### src/rtl/write_back_pkg.sv
// Shared types for the write-back stage: register file shape, FSM states and flag bit positions.
package write_back_pkg;

    localparam int REG_COUNT = 32;

    typedef logic [31:0] regval_t;
    typedef regval_t [REG_COUNT-1:0] regfile_t;

    // Flags live outside the general register file, addressed one past its end.
    localparam int FLAGS_REGISTER = REG_COUNT;

    localparam int FLAG_CARRY    = 3;
    localparam int FLAG_NEGATIVE = 2;
    localparam int FLAG_OVERFLOW = 1;
    localparam int FLAG_ZERO     = 0;

    typedef enum logic [1:0] {
        IDLE  = 2'd0,
        UPPER = 2'd1,
        STORE = 2'd2
    } wb_state_t;

endpackage

### src/rtl/write_back.sv
// Final pipeline stage: commits one accepted operation to the register file, flags or memory.
// Every output is registered; commit activity appears the cycle after acceptance.
module write_back
    import write_back_pkg::*;
#(
    parameter int WAIT_LIMIT = 15,
    parameter int REG_BITS   = 5
) (
    input  logic                clock,
    input  logic                reset,
    input  regfile_t            registers,
    input  logic                in_is_valid,
    output logic                in_hold,
    input  logic [31:0]         pc,
    input  logic [REG_BITS-1:0] destination_register,
    input  logic                is_writing_memory,
    input  logic [3:0]          flags,
    input  logic [31:0]         destination_value,
    input  logic                has_upper_value,
    input  logic [31:0]         upper_value,
    input  logic [31:0]         adjustment_value,
    input  logic                has_flushed,
    output logic                rf_write_enable,
    output logic [REG_BITS-1:0] rf_write_register,
    output logic [31:0]         rf_write_value,
    output logic                flags_write_enable,
    output logic [3:0]          flags_value,
    output logic                mem_write,
    output logic [31:0]         mem_address,
    output logic [31:0]         mem_write_data,
    input  logic                mem_wait_request,
    output logic                bus_error,
    output logic                commit_valid,
    output logic [31:0]         commit_pc,
    output wb_state_t           debug_state
);

    localparam int CW = $clog2(WAIT_LIMIT + 1);

    // Upstream handshake: an op transfers on a rising edge where in_is_valid=1 and
    // in_hold=0; upstream keeps the op stable while in_hold=1.
    wb_state_t           state, state_n;
    logic [CW-1:0]       wait_cnt, wait_n;
    logic [REG_BITS-1:0] upper_reg, upper_reg_n;
    logic [31:0]         upper_val, upper_val_n;
    logic                upper_en, upper_en_n;
    logic [31:0]         pc_q, pc_n;

    logic                rf_we_n, flags_we_n, mem_write_n, bus_error_n, commit_n;
    logic [REG_BITS-1:0] rf_reg_n;
    logic [31:0]         rf_val_n, mem_addr_n, mem_data_n, commit_pc_n;
    logic [3:0]          flags_val_n;

    assign in_hold     = in_is_valid && (state != IDLE);
    assign debug_state = state;

    always_comb begin
        state_n     = state;
        wait_n      = wait_cnt;
        upper_reg_n = upper_reg;
        upper_val_n = upper_val;
        upper_en_n  = upper_en;
        pc_n        = pc_q;
        rf_we_n     = 1'b0;
        rf_reg_n    = rf_write_register;
        rf_val_n    = rf_write_value;
        flags_we_n  = 1'b0;
        flags_val_n = flags_value;
        mem_write_n = mem_write;
        mem_addr_n  = mem_address;
        mem_data_n  = mem_write_data;
        bus_error_n = 1'b0;
        commit_n    = 1'b0;
        commit_pc_n = commit_pc;

        case (state)
            IDLE: begin
                if (in_is_valid && !has_flushed) begin
                    if (!is_writing_memory) begin
                        rf_we_n     = (destination_register != '0);
                        rf_reg_n    = destination_register;
                        rf_val_n    = destination_value;
                        flags_we_n  = 1'b1;
                        flags_val_n = flags;
                        if (has_upper_value) begin
                            state_n     = UPPER;
                            upper_reg_n = destination_register + 1'b1;
                            upper_val_n = upper_value;
                            // Register 0 must never be the upper target, from either side of the wrap.
                            upper_en_n  = (destination_register != '0) &&
                                          (destination_register != {REG_BITS{1'b1}});
                            pc_n        = pc;
                        end else begin
                            commit_n    = 1'b1;
                            commit_pc_n = pc;
                        end
                    end else if (destination_register == '0) begin
                        commit_n    = 1'b1;
                        commit_pc_n = pc;
                    end else begin
                        state_n     = STORE;
                        mem_write_n = 1'b1;
                        mem_addr_n  = registers[destination_register] + adjustment_value;
                        mem_data_n  = destination_value;
                        wait_n      = '0;
                        pc_n        = pc;
                    end
                end
            end
            UPPER: begin
                rf_we_n     = upper_en;
                rf_reg_n    = upper_reg;
                rf_val_n    = upper_val;
                commit_n    = 1'b1;
                commit_pc_n = pc_q;
                state_n     = IDLE;
            end
            STORE: begin
                if (!mem_wait_request) begin
                    mem_write_n = 1'b0;
                    commit_n    = 1'b1;
                    commit_pc_n = pc_q;
                    state_n     = IDLE;
                end else if (wait_cnt == CW'(WAIT_LIMIT - 1)) begin
                    mem_write_n = 1'b0;
                    bus_error_n = 1'b1;
                    commit_n    = 1'b1;
                    commit_pc_n = pc_q;
                    state_n     = IDLE;
                end else begin
                    wait_n = wait_cnt + 1'b1;
                end
            end
            default: state_n = IDLE;
        endcase
    end

    always_ff @(posedge clock) begin
        if (reset) begin
            state              <= IDLE;
            wait_cnt           <= '0;
            upper_reg          <= '0;
            upper_val          <= '0;
            upper_en           <= 1'b0;
            pc_q               <= '0;
            rf_write_enable    <= 1'b0;
            rf_write_register  <= '0;
            rf_write_value     <= '0;
            flags_write_enable <= 1'b0;
            flags_value        <= '0;
            mem_write          <= 1'b0;
            mem_address        <= '0;
            mem_write_data     <= '0;
            bus_error          <= 1'b0;
            commit_valid       <= 1'b0;
            commit_pc          <= '0;
        end else begin
            state              <= state_n;
            wait_cnt           <= wait_n;
            upper_reg          <= upper_reg_n;
            upper_val          <= upper_val_n;
            upper_en           <= upper_en_n;
            pc_q               <= pc_n;
            rf_write_enable    <= rf_we_n;
            rf_write_register  <= rf_reg_n;
            rf_write_value     <= rf_val_n;
            flags_write_enable <= flags_we_n;
            flags_value        <= flags_val_n;
            mem_write          <= mem_write_n;
            mem_address        <= mem_addr_n;
            mem_write_data     <= mem_data_n;
            bus_error          <= bus_error_n;
            commit_valid       <= commit_n;
            commit_pc          <= commit_pc_n;
        end
    end

endmodule

### config.mk
export PLATFORM = ihp-sg13g2
export DESIGN_NAME = write_back
export DESIGN_NICKNAME = d
export VERILOG_FILES = /design/src/rtl/write_back_pkg.sv /design/src/rtl/write_back.sv
export SDC_FILE = /design/constraint.sdc
export NUM_CORES = 1
export LEC_CHECK = 0
export BUFFER_PORTS_ARGS = -buffer_cell sg13g2_buf_2
export CAP_MARGIN = 5
export CORE_AREA = 18 18 435 438
export CTS_CLUSTER_DIAMETER = 60
export CTS_CLUSTER_SIZE = 7
export DETAILED_ROUTE_END_ITERATION = 7
export DIE_AREA = 0 0 453 456
export SYNTH_ARGS = -nofsm -noshare
export SYNTH_HDL_FRONTEND = slang
export SYNTH_SLANG_ARGS = --single-unit
### constraint.sdc
create_clock -name clock -period 3.5 [get_ports clock]
set_input_delay 0.35 -clock clock [delete_from_list [all_inputs] [get_ports clock]]
set_output_delay 0.35 -clock clock [all_outputs]
set_load 0.01 [all_outputs]
Yosys cells after proc, flatten, opt, wreduce, memory -nomap -nowiden --
Index checks and enable logic that the tools add are counted.
Storage, ports and cells: register bits after elaboration 218, input port bits 1168, output and inout port bits 145, logic and storage cells 114
Cells by class: add/subtract/negate cells 3, magnitude comparators 1, equality and inequality tests 16, mux-type cells 48, bitwise logic cells 6, reductions and logical operators 23
Operators with widths (count):
- $mux 32 | 12
- $bmux 32 s5 | 1
- $pmux 32 s3 | 1
- $pmux 32 s2 | 1
- $add 32x32->32 | 1
- $mux 4 | 5
- $reduce_and 4->1 | 4
- $ne 3x3->1 const B | 5
- $mux 1 | 14
- $ne 2x2->1 const B | 7
- $mux 2 | 6
- $mux 5 | 2
- $pmux 5 s2 | 1
- $reduce_and 5->1 | 2
- $pmux 4 s2 | 1
- $reduce_bool 2->1 | 4
- $lt 5x6->1 const B | 1
- $not 1->1 | 6
- $reduce_and 3->1 | 2
- $reduce_and 6->1 | 1
- $reduce_or 3->1 | 2
- $add 5x1->5 const B | 1
- $logic_not 5->1 | 1
- $ne 5x5->1 const B | 1
- 12 further kinds | 15

Depth between registers and ports, before layout --
Gate-level depths: netlist of run 1.
depth after elaboration 5, gate-level depth with buffers 24, depth with buffers taken out 18

Least setup slack after synthesis of run 1 --
OpenSTA, ideal clock, no wires.
kind in2reg, start point input destination_register[0], end point register mem_address[30], library setup time 126 ps, arrival time 3047 ps, required time 3374 ps, setup slack 327 ps, stages 22, buffers on the path 11, cells stage by stage buf_16 > buf_16 > buf_16 > buf_16 > buf_2 > buf_4 > buf_4 > buf_4 > buf_4 > buf_4 > mux4_1 > mux4_1 > mux2_1 > buf_1 > nand3_1 > a21oi_1 > a21oi_1 > nand4_1 > o21ai_1 > and3_1 > nor3_2 > nor3_2
On the way: cells in the longest elaborated chain, start to end 3, elaborated cells on any way between the ends 6, those cells by class add/sub (1); mux (2); bitwise (1); reduce/logical (2)
Ends and longest elaborated chain:
- start, declared | RTL line write_back.sv:15 | input logic [REG_BITS-1:0] destination_register,
- $bmux 32 s5 or $logic_not 5->1 (tied branches) | RTL line write_back.sv:103, write_back.sv:97
- $mux 32 (implied by the code) or $not 1->1 (tied branches)
- $add 32x32->32 or $reduce_and 4->1 (tied branches)
- end signal, assigned | RTL line write_back.sv:170 | mem_address <= mem_addr_n;
- end, declared | RTL line write_back.sv:29 | output logic [31:0] mem_address,
Several ways; a longest one is shown, not always the timed one. The select of a mux whose other input is x is not followed. A chain may end at the register's enable or synchronous reset.

Worst setup path in the final report of run 1 --
Ends and elaborated chain as after synthesis.

==> metrics.md, run 1 <==
| Metric | Value |
|---|---|
| Boundary pin count | 1313 |
| Overall power after layout | 9.170 mW |
| Final routed wire length divided by cell count | 49.32 um |
| Most Frequent Cell on Critical Path | sg13g2_o21ai_1 |
| Buf/Inv on CP | 10 |
| Global placer's final weighted congestion | 0.7404 |
| Final setup viols | 0 |
| Type of the tightest min-delay check | in -> reg |
| Xor-xnor portion of the synthesized cell area | 0.02242 |
| H-tree levels | 3 |
| Combinational power share | 0.250 |
| Compound-cell area share of the yosys netlist | 0.09955 |
| Pin count of the biggest net entering global routing | 9 |
| Required @ worst endpoint | 3650 ps |
| Register bit total from synthesis | 218 |
| Area fraction in and, or, nand and nor cells after synthesis | 0.1846 |
| Synth-to-Final Area Change | 47.03% |
| CTS Hold Bufs | 0 |
| Register share of total power | 0.394 |
| Reg area | 10680 sq um |
| Placed Instance Area | 50610 sq um |
| Internal power | 7.039 mW |
| CTS root buffer | sg13g2_buf_16 |
| CP arrival | 3510 ps |
| First-pass GRT wire length | 244100 um |
| Worst hold path cell count | 3 |
| Status | completed |
| Chip height | 456 um |
| Clock slew at reported path FFs | 20 ps |
| Number of iterations in the first detailed-routing pass | 5 |
| Filler instances | 11730 |
| Initial antenna violation count | 29 |
| Switching share of power | 0.2315 |
| Placeable Area | 173200 sq um |
| Count of cells along the worst register-to-register path | 9 |
| Die width | 453 um |
| Row count | 110 |
| Multi-input gate area | 22810 sq um |
| Gate Count Post-Synth | 2090 |
| Clock network fraction of design power | 0.355 |
| Max-slew violation count | 0 |
| Worst setup path class | in -> reg |
| Worst-path fanout max | 8 |
| Syn avg cell area | 17.35 sq um |
| Maximum capacitance violations | 0 |
| Total Routed Length | 189300 um |
| Full die area | 206600 sq um |
| Number of max-fanout violations in the final report | 0 |
| Upper clock frequency limit | 297.2 MHz |
| Primary FF master, synth | sg13g2_dfrbpq_1 |
| Tapcell Cnt | 0 |
| Vias per Instance | 6.199 |
| Netlist Area Pre-Place | 36260 sq um |
| Maximum vdd ir drop | 0.006354 V |
| Fin crit period | 3365 ps |
| Fraction of layout cells with a size suffix above 1 | 0.3904 |
| IO Port Bufs | 1312 |
| Worst-Skew Late Latency | 280 ps |
| TritonCTS clock tree | built |
| Vias in the first global route | 24120 |
| Starting DRC count in detailed routing | 1924 |
| Combined global-route utilization of all metal layers | 0.1126 |
| Final net count | 4973 |
| Setup crit start kind | primary input |
| Effective utilization at floorplan | 0.2093 |
| Synth Warn # | 1 |
| Cell type of the slowest stage on the worst timing path | sg13g2_mux4_1 |
| Crit path largest cell delay | 230 ps |
| Worst clock skew | 19.24 ps |
| Number of vias in the routed layout | 23790 |
| Post-route fraction of the period consumed by the critical path | 0.9614 |
| Measured slew at the worst slew-check pin | 650.8 ps |
| Cell count along the critical path | 28 |
| P_leak | 7795 nW |
| Nature of the critical path endpoint | flip-flop |
| Part of the Yosys area used for sequential elements | 0.2945 |
| Clock net sink count | 218 |
| Maximum clock insertion buffer count | 3 |
| Number of buffers inserted during clock tree synthesis | 47 |
| Post-DP HPWL | 172400 um |
| Post-DRT Antenna Nets | 0 |
| Total grt overflow | 0 |
| Residual DRC count | 0 |
| Portion of netlist area occupied by mux cells | 0.3221 |
| Distinct cell type count after synthesis | 40 |
| Final standard cell utilization of the core | 0.3078 |
| Switching pwr | 2.123 mW |
| Pwr per Cell Area | 172.0 nW/um^2 |
| Setup repair after global routing missed its margin | yes |
| Headroom to the max-slew limit | 0.7405 |
| Combinational family with the most area after synthesis | multiplexers |
| Post-route cell area | 53320 sq um |
| Family with the most delay on the worst path | buffers and inverters |
| Hold Violations, Final | 0 |
[cells in the mapped netlist, types with 11 or more instances]
library cell     count  area, sq um
sg13g2_a21oi_1     228         2068
sg13g2_nand3_1      29        263.1
sg13g2_and2_1       18        163.3
sg13g2_nor3_1       40        362.9
sg13g2_nor2_1      198         1437
sg13g2_buf_2        26        235.9
sg13g2_a22oi_1      17        184.4
sg13g2_xnor2_1      47        682.2
sg13g2_buf_1       147         1067
sg13g2_nand4_1      19        206.8
sg13g2_inv_1        31        168.7
sg13g2_nor2b_1      74        671.3
sg13g2_mux4_1      268        10210
sg13g2_nand2b_1     22        199.6
sg13g2_mux2_1       81         1470
sg13g2_buf_4        28        406.4
sg13g2_dfrbpq_1    218        10680
sg13g2_nand2_1     345         2504
sg13g2_a21o_1       11        139.7
sg13g2_o21ai_1     115         1043
sg13g2_buf_8        26        613.3
sg13g2_or2_1        27        244.9
[worst paths after layout]
| path | from | to | slack, ps |
|---|---|---|---|
| setup reg to reg | debug_state[0]$_SDFFE_PP0P_ | pc_q[20]$_SDFFE_PP0P_ | 1380 |
| hold reg to reg | pc_q[30]$_SDFFE_PP0P_ | pc_q[30]$_SDFFE_PP0P_ | 290 |
| setup / recovery | destination_register[0] | mem_address[30]$_SDFFE_PP0P_ | 140 |
| hold / removal | flags[3] | flags_value[3]$_SDFFE_PP0P_ | 240 |
[cells in the final DEF, fill, tap and decap left out, types with 7 or more instances in the layout]
master / count
sg13g2_buf_2: 1353
sg13g2_mux4_1: 268
sg13g2_a221oi_1: 9
sg13g2_xnor2_1: 47
sg13g2_nand2_1: 344
sg13g2_inv_2: 8
sg13g2_nand2b_1: 22
sg13g2_buf_1: 274
sg13g2_mux2_1: 81
sg13g2_antennanp: 16
sg13g2_or2_1: 27
sg13g2_and2_1: 18
sg13g2_a22oi_1: 17
sg13g2_nand3_1: 29
sg13g2_nand4_1: 19
sg13g2_nor2_1: 198
sg13g2_inv_1: 35
sg13g2_a21oi_1: 228
sg13g2_nor3_1: 39
sg13g2_o21ai_1: 115
sg13g2_xor2_1: 9
sg13g2_buf_16: 55
sg13g2_and3_1: 7
sg13g2_a21o_1: 11
sg13g2_tiehi: 218
sg13g2_buf_4: 17
sg13g2_nor2b_1: 74
sg13g2_dfrbpq_1: 218
sg13g2_buf_8: 38
[power groups by stage]
stage / logic, mW / clock network, mW / registers (mW)
3_3_place_gp: 2.25 / 0 / 3.64
2_1_floorplan: 1.24 / 0 / 3.65
3_5_place_dp: 2.27 / 0 / 3.64
4_1_cts: 2.28 / 3.29 / 3.62
5_1_grt: 2.47 / 3.40 / 3.63
6_report: 2.29 / 3.26 / 3.62
[per-layer routing]
metal / global-route usage / vias up / wire length, um
Metal1: - / 11280 / -
Metal2: 0.2440 / 11310 / 85530
Metal3: 0.1884 / 1138 / 87060
Metal4: 0.02336 / 62 / 15940
Metal5: 0.0009866 / - / 758
[worst min-delay path, stage by stage]
cell            delay, ps
sg13g2_buf_2           60
sg13g2_nand2_1         30
sg13g2_a21oi_1         50
[cells by family (layout without fill, tap and decap cells)]
family	Yosys count	count (layout)
multiplexers	349	349
XOR/XNOR	56	56
buffers and inverters	266	1781
AO/OA/AOI/OAI	383	383
AND/OR/NAND/NOR	817	817
other	1	234
flip-flops	218	218
[cell type report]
| class | count | share of cell area |
|---|---|---|
| Antenna cell | 16 | 0.001633 |
| Inverter | 33 | 0.003437 |
| Multi-Input combinational cell | 1605 | 0.4278 |
| Clock inverter | 11 | 0.001429 |
| Clock buffer | 55 | 0.04638 |
| Timing Repair Buffer | 1682 | 0.2894 |
| Sequential cell | 218 | 0.2003 |
| Tie cell | 218 | 0.02967 |
[per-stage QoR]
step	hold slack [ps]	setup TNS, ps	std cells	worst slack [ps]
floorplan	270.8	0	2307	326.7
finish	241.2	0	3838	135.2
detailed placement	285.1	-3582	3751	-535.8
global placement	280.8	-1116	3749	-268.6
global route	134.7	-59.02	3837	-55.82
CTS	185.8	0	3817	8.511
[repair_timing]
item | in CTS | in global routing
gates resized for setup | 4 | 2
endpoints found under the hold margin | 0 | 0
gates cloned | 0 | 0
setup buffers | 0 | 6
setup endpoints to repair | 5 | 6
pin swaps | 1 | 9
(Power assumes the default switching activity.)
==> run 2: changes to the inputs <==
--- a/config.mk
+++ b/config.mk
@@ -12,6 +12,7 @@
 export CTS_CLUSTER_SIZE = 7
 export DETAILED_ROUTE_END_ITERATION = 7
 export DIE_AREA = 0 0 453 456
+export SKIP_LAST_GASP = 1
 export SYNTH_ARGS = -nofsm -noshare
 export SYNTH_HDL_FRONTEND = slang
 export SYNTH_SLANG_ARGS = --single-unit
==> constraint.sdc (replaced) <==
create_clock -name clock -period 3.3 [get_ports clock]
set_input_delay 0.33 -clock clock [delete_from_list [all_inputs] [get_ports clock]]
set_output_delay 0.33 -clock clock [all_outputs]
set_load 0.01 [all_outputs]
==> run 2 against run 1 <==
Compared with the run above: clock skew decreased by 1.2 ps; critical endpoint is now mem_address[18]$_SDFFE_PP0P_; flip-flop and latch count unchanged; cell count increased by 1.8%; critical path type unchanged; count of clock-buffer cells in the layout decreased by 2; total power increased by 5.7%; register-to-register slack got worse by 370 ps; clock power increased by 2%; first-iteration DRC count decreased by 1.6%; utilization increased by 0.58 points; setup slack improved by 3.8 ps; non-clock buffer count increased by 69.
==> metrics.md, run 2 (synthesis gave the netlist of run 1 again) <==
| Metric | Value |
|---|---|
| Buf/Inv on CP | 9 |
| Final net count | 5042 |
| Worst setup path class | in -> reg |
| Start point of the worst hold path | flags[3] |
| Total Routed Length | 191000 um |
| Required @ worst endpoint | 3440 ps |
| Setup crit start kind | primary input |
| Number of buffers inserted during clock tree synthesis | 47 |
| Boundary pin count | 1313 |
| Headroom to the max-slew limit | 0.7308 |
| Final std cells w/o fill | 3907 |
| Die width | 453 um |
| Starting DRC count in detailed routing | 1894 |
| Launch point of the worst reg-to-reg path | debug_state[0]$_SDFFE_PP0P_ |
| Family with the most delay on the worst path | compound AO/OA/AOI/OAI gates |
| Status | completed |
| Type of the tightest min-delay check | in -> reg |
| Total grt overflow | 0 |
| Synth-to-Final Area Change | 49.82% |
| Upper clock frequency limit | 316.4 MHz |
| TritonCTS clock tree | built |
| Full die area | 206600 sq um |
| Maximum vdd ir drop | 0.005586 V |
| Max-slew violation count | 0 |
| Maximum clock insertion buffer count | 3 |
| # placed instances | 3815 |
| Effective utilization at floorplan | 0.2093 |
| Final Worst Setup Slack | 139.0 ps |
| Pwr per Cell Area | 178.4 nW/um^2 |
| Post-route fraction of the period consumed by the critical path | 0.9579 |
| Maximum capacitance violations | 0 |
| Placeable Area | 173200 sq um |
| Clock net sink count | 218 |
| Clock slew at reported path FFs | 20 ps |
| First-pass GRT wire length | 246200 um |
| Hold Violations, Final | 0 |
| Global placer's final weighted congestion | 0.7391 |
| Final worst hold slack | 226.6 ps |
| Setup repair after global routing missed its margin | yes |
| Most common cell after layout, fill and taps aside | sg13g2_buf_2 |
| Filler instances | 11490 |
| Pin count of the biggest net entering global routing | 9 |
| CTS Hold Bufs | 0 |
| Residual DRC count | 0 |
| Pre-CTS setup slack | -677.3 ps |
| Final setup viols | 0 |
| Worst clock skew | 18.03 ps |
| Nature of the critical path endpoint | flip-flop |
| CP arrival | 3300 ps |
| CTS root buffer | sg13g2_buf_16 |
| Row count | 110 |
| P_leak | 7795 nW |
| Combined global-route utilization of all metal layers | 0.1134 |
| Final routed wire length divided by cell count | 48.88 um |
| Worst-path fanout max | 7 |
| IO Port Bufs | 1312 |
| Vias per Instance | 6.176 |
| Number of vias in the routed layout | 24130 |
| Worst setup path startpoint | destination_register[0] |
| Vias in the first global route | 24450 |
| Measured slew at the worst slew-check pin | 675.1 ps |
| Post-DRT Antenna Nets | 0 |
| Chip height | 456 um |
| Worst-Skew Late Latency | 280 ps |
| Most Frequent Cell on Critical Path | sg13g2_o21ai_1 |
| H-tree levels | 3 |
| Number of max-fanout violations in the final report | 0 |
| Commonest non-fill, non-tap cells in the layout | 1361 x sg13g2_buf_2, 341 x sg13g2_nand2_1, 304 x sg13g2_buf_1, 268 x sg13g2_mux4_1, 227 x sg13g2_a21oi_1 |
| Fin crit period | 3161 ps |
| Overall power after layout | 9.693 mW |
| Tapcell Cnt | 0 |
| Fraction of layout cells with a size suffix above 1 | 0.3978 |
| Number of iterations in the first detailed-routing pass | 4 |
| Crit path largest cell delay | 230 ps |
| Initial antenna violation count | 33 |
| Post-DP HPWL | 173400 um |
| Cell type of the slowest stage on the worst timing path | sg13g2_mux4_1 |
==> run 2: final cells by class <==
| cell class | instances | area (sq um) | share of cell area |
|---|---|---|---|
| Timing Repair Buffer | 1751 | 16450 | 0.3028 |
| Tie cell | 218 | 1582 | 0.02912 |
| Inverter | 33 | 188.7 | 0.003473 |
| Clock buffer | 53 | 2361 | 0.04345 |
| Antenna cell | 18 | 97.98 | 0.001803 |
| Multi-Input combinational cell | 1605 | 22880 | 0.4211 |
| Sequential cell | 218 | 10680 | 0.1966 |
| Clock inverter | 11 | 88.91 | 0.001636 |
==> run 2: per-stage QoR <==
stage | instance area, sq um | TNS [ps] | utilization
floorplan | 37840 | 0 | -
global placement | 51350 | -2011 | 0.2964
detailed placement | 51370 | -6250 | 0.2965
CTS | 53940 | 0 | 0.3114
global route | 54330 | -26.64 | 0.3136
finish | 54330 | 0 | 0.3136
==> run 2: power by group <==
part,switching [mW],internal [mW]
registers,0.0558,3.78
clock network,1.02,2.31
logic,1.18,1.34
==> run 2: final timing paths <==
path	slack (ps)	endpoint	cells past startpoint
setup / recovery	140	mem_address[18]$_SDFFE_PP0P_	27
hold / removal	230	flags_value[3]$_SDFFE_PP0P_	3
setup reg to reg	1010	rf_write_value[11]$_SDFFE_PP0P_	12
hold reg to reg	290	pc_q[22]$_SDFFE_PP0P_	2
==> run 2: worst reg2reg max path, stage delays in order (launching register included) <==
cell	delay (ps)
sg13g2_dfrbpq_1	250
sg13g2_inv_1	90
sg13g2_nor2_1	520
sg13g2_buf_2	280
sg13g2_buf_1	230
sg13g2_buf_1	160
sg13g2_buf_1	180
sg13g2_buf_1	150
sg13g2_nor2b_1	50
sg13g2_a21oi_1	70
sg13g2_nand2_1	70
sg13g2_o21ai_1	60
sg13g2_nor2_1	50
==> run 2: per-layer routing <==
metal | GRT usage | up-vias | wire length (um)
Metal1 | - | 11430 | -
Metal2 | 0.2411 | 11500 | 84920
Metal3 | 0.1907 | 1138 | 87860
Metal4 | 0.02742 | 70 | 17440
Metal5 | 0.0007399 | - | 744
==> run 2: what timing repair did <==
item / in CTS / in global routing
setup buffers: 4 / 8
pin swaps: 8 / 24
resized for setup: 17 / 47
cloned: 0 / 0
setup endpoints to repair: 9 / 6
==> run 3: changes to the inputs <==
--- a/config.mk
+++ b/config.mk
@@ -5,7 +5,7 @@
 export SDC_FILE = /design/constraint.sdc
 export NUM_CORES = 1
 export LEC_CHECK = 0
-export BUFFER_PORTS_ARGS = -buffer_cell sg13g2_buf_2
+export BUFFER_PORTS_ARGS = -buffer_cell sg13g2_buf_1
 export CAP_MARGIN = 5
 export CORE_AREA = 18 18 435 438
 export CTS_CLUSTER_DIAMETER = 60
==> run 3 against run 2 <==
Compared with the run above: clock skew is 9.4 ps lower; design area is 4.7% lower; register-to-register slack better by 220 ps; sequential power hardly changed; cell count is 0.72% higher; critical path depth is 1 lower; first-iteration DRC count is 2.6% higher; fmax is 3.5% lower; via count is 0.79% higher; combinational power is 8% lower; critical path type unchanged; largest cell class unchanged; highest routed layer unchanged.
==> metrics.md, run 3 (synthesis gave the netlist of run 1 again) <==
| Metric | Value |
|---|---|
| Effective utilization at floorplan | 0.2093 |
| Worst setup path class | in -> reg |
| Final setup viols | 0 |
| Vias in the first global route | 24440 |
| Setup crit start kind | primary input |
| TritonCTS clock tree | built |
| Pin count of the biggest net entering global routing | 9 |
| Maximum clock insertion buffer count | 3 |
| Maximum capacitance violations | 0 |
| Row count | 110 |
| Upper clock frequency limit | 305.2 MHz |
| Most common cell after layout, fill and taps aside | sg13g2_buf_1 |
| Placeable Area | 173200 sq um |
| Final net count | 5061 |
| Synth-to-Final Area Change | 42.76% |
| Required @ worst endpoint | 3450 ps |
| Number of iterations in the first detailed-routing pass | 5 |
| Fin crit period | 3276 ps |
| Max-slew violation count | 0 |
| Final standard cell utilization of the core | 0.2988 |
| Starting DRC count in detailed routing | 1944 |
| Chip height | 456 um |
| Cell type of the slowest stage on the worst timing path | sg13g2_mux4_1 |
| Number of vias in the routed layout | 24320 |
| Initial antenna violation count | 45 |
| Worst-Skew Late Latency | 280 ps |
| Family with the most delay on the worst path | simple AND/OR/NAND/NOR gates |
| Pwr per Cell Area | 183.3 nW/um^2 |
| Overall power after layout | 9.489 mW |
| Measured slew at the worst slew-check pin | 617.5 ps |
| Clock slew at reported path FFs | 20 ps |
| Setup repair after global routing missed its margin | yes |
| Number of max-fanout violations in the final report | 0 |
| Buf/Inv on CP | 8 |
| Post-route fraction of the period consumed by the critical path | 0.9928 |
| Pre-CTS setup slack | -816.3 ps |
| Final routed wire length divided by cell count | 47.69 um |
| Post-DRT Antenna Nets | 0 |
| Boundary pin count | 1313 |
| Nature of the critical path endpoint | flip-flop |
| Crit path largest cell delay | 270 ps |
| Cell count along the critical path | 26 |
| Maximum vdd ir drop | 0.005354 V |
| First-pass GRT wire length | 244100 um |
| Full die area | 206600 sq um |
| Post-DP HPWL | 171400 um |
| Tapcell Cnt | 0 |
| Status | completed |
| Count of cells along the worst register-to-register path | 11 |
| Worst-path fanout max | 8 |
| Global placer's final weighted congestion | 0.7583 |
| P_leak | 7847 nW |
| Combined global-route utilization of all metal layers | 0.1123 |
| Placed Instance Area | 48910 sq um |
| Most Frequent Cell on Critical Path | sg13g2_o21ai_1 |
| Setup Total Neg Slack | 0 ps |
| Worst clock skew | 8.605 ps |
| Type of the tightest min-delay check | in -> reg |
| Final Worst Setup Slack | 23.82 ps |
| Worst hold path cell count | 3 |
| Vias per Instance | 6.181 |
| Residual DRC count | 0 |
| CP arrival | 3420 ps |
| Commonest non-fill, non-tap cells in the layout | 1631 x sg13g2_buf_1, 344 x sg13g2_nand2_1, 268 x sg13g2_mux4_1, 228 x sg13g2_a21oi_1 |
| Total grt overflow | 0 |
| Headroom to the max-slew limit | 0.7537 |
| Die width | 453 um |
| H-tree levels | 3 |
| Number of buffers inserted during clock tree synthesis | 48 |
| Total Routed Length | 187700 um |
| IO Port Bufs | 1312 |
| CTS root buffer | sg13g2_buf_16 |
| Post-route cell area | 51770 sq um |
| Clock net sink count | 218 |
| Hold Violations, Final | 0 |
| Fraction of layout cells with a size suffix above 1 | 0.05930 |
-- run 3: changes by cell type in the layout (fill, tap and decap cells not counted), sizes merged --
cell and delta:
antennanp +5, buf +17, inv +6
-- run 3: stage by stage --
step | hold slack [ps] | std cells
floorplan | 270.8 | 2307
global placement | 281.0 | 3829
detailed placement | 284.4 | 3832
CTS | 165.1 | 3903
global route | 184.9 | 3932
finish | 228.3 | 3935
-- run 3: what timing repair did --
action / in CTS / in global routing
setup buffers: 2 / 9
hold buffers: 0 / 0
pin swaps: 2 / 23
resized for setup: 6 / 33
endpoints found under the setup margin: 12 / 10
-- run 3: worst reg2reg max path: stages, from the launching register on --
cell             delay (ps)
sg13g2_dfrbpq_1         250
sg13g2_inv_1             80
sg13g2_nor2_1           410
sg13g2_buf_1            270
sg13g2_buf_1            230
sg13g2_buf_1            150
sg13g2_buf_1            160
sg13g2_nor2b_1           80
sg13g2_a21oi_1          100
sg13g2_nand2_1           80
sg13g2_o21ai_1           70
sg13g2_nor2_1            60
-- run 3: report_power, final --
group | internal, mW | switching (mW)
registers | 3.78 | 0.0547
logic | 1.16 | 1.17
clock network | 2.29 | 1.03
total | 7.23 | 2.25
-- run 3: final cells by class --
type / instances / area [sq um]
Fill cell: 11700 / 121500
Clock buffer: 52 / 2337
Multi-Input combinational cell: 1605 / 22850
Clock inverter: 17 / 119.8
Sequential cell: 218 / 10680
Tie cell: 218 / 1582
Antenna cell: 23 / 125.2
Inverter: 33 / 185.1
Timing Repair Buffer: 1769 / 13890
-- run 3: per-layer routing --
layer	vias up	GRT usage	routed length [um]
Metal5	-	0.002055	942
Metal2	11620	0.2397	82640
Metal4	76	0.02919	18210
Metal3	1152	0.1851	85860
Metal1	11470	-	-
-- run 3: worst paths after layout --
check,end,from,slack (ps)
worst max-delay path,mem_address[30]$_SDFFE_PP0P_,destination_register[0],20
worst min-delay path,flags_value[0]$_SDFFE_PP0P_,flags[0],230
worst min register to register,pc_q[25]$_SDFFE_PP0P_,pc_q[25]$_SDFFE_PP0P_,290
worst max register to register,rf_write_value[13]$_SDFFE_PP0P_,debug_state[0]$_SDFFE_PP0P_,1230
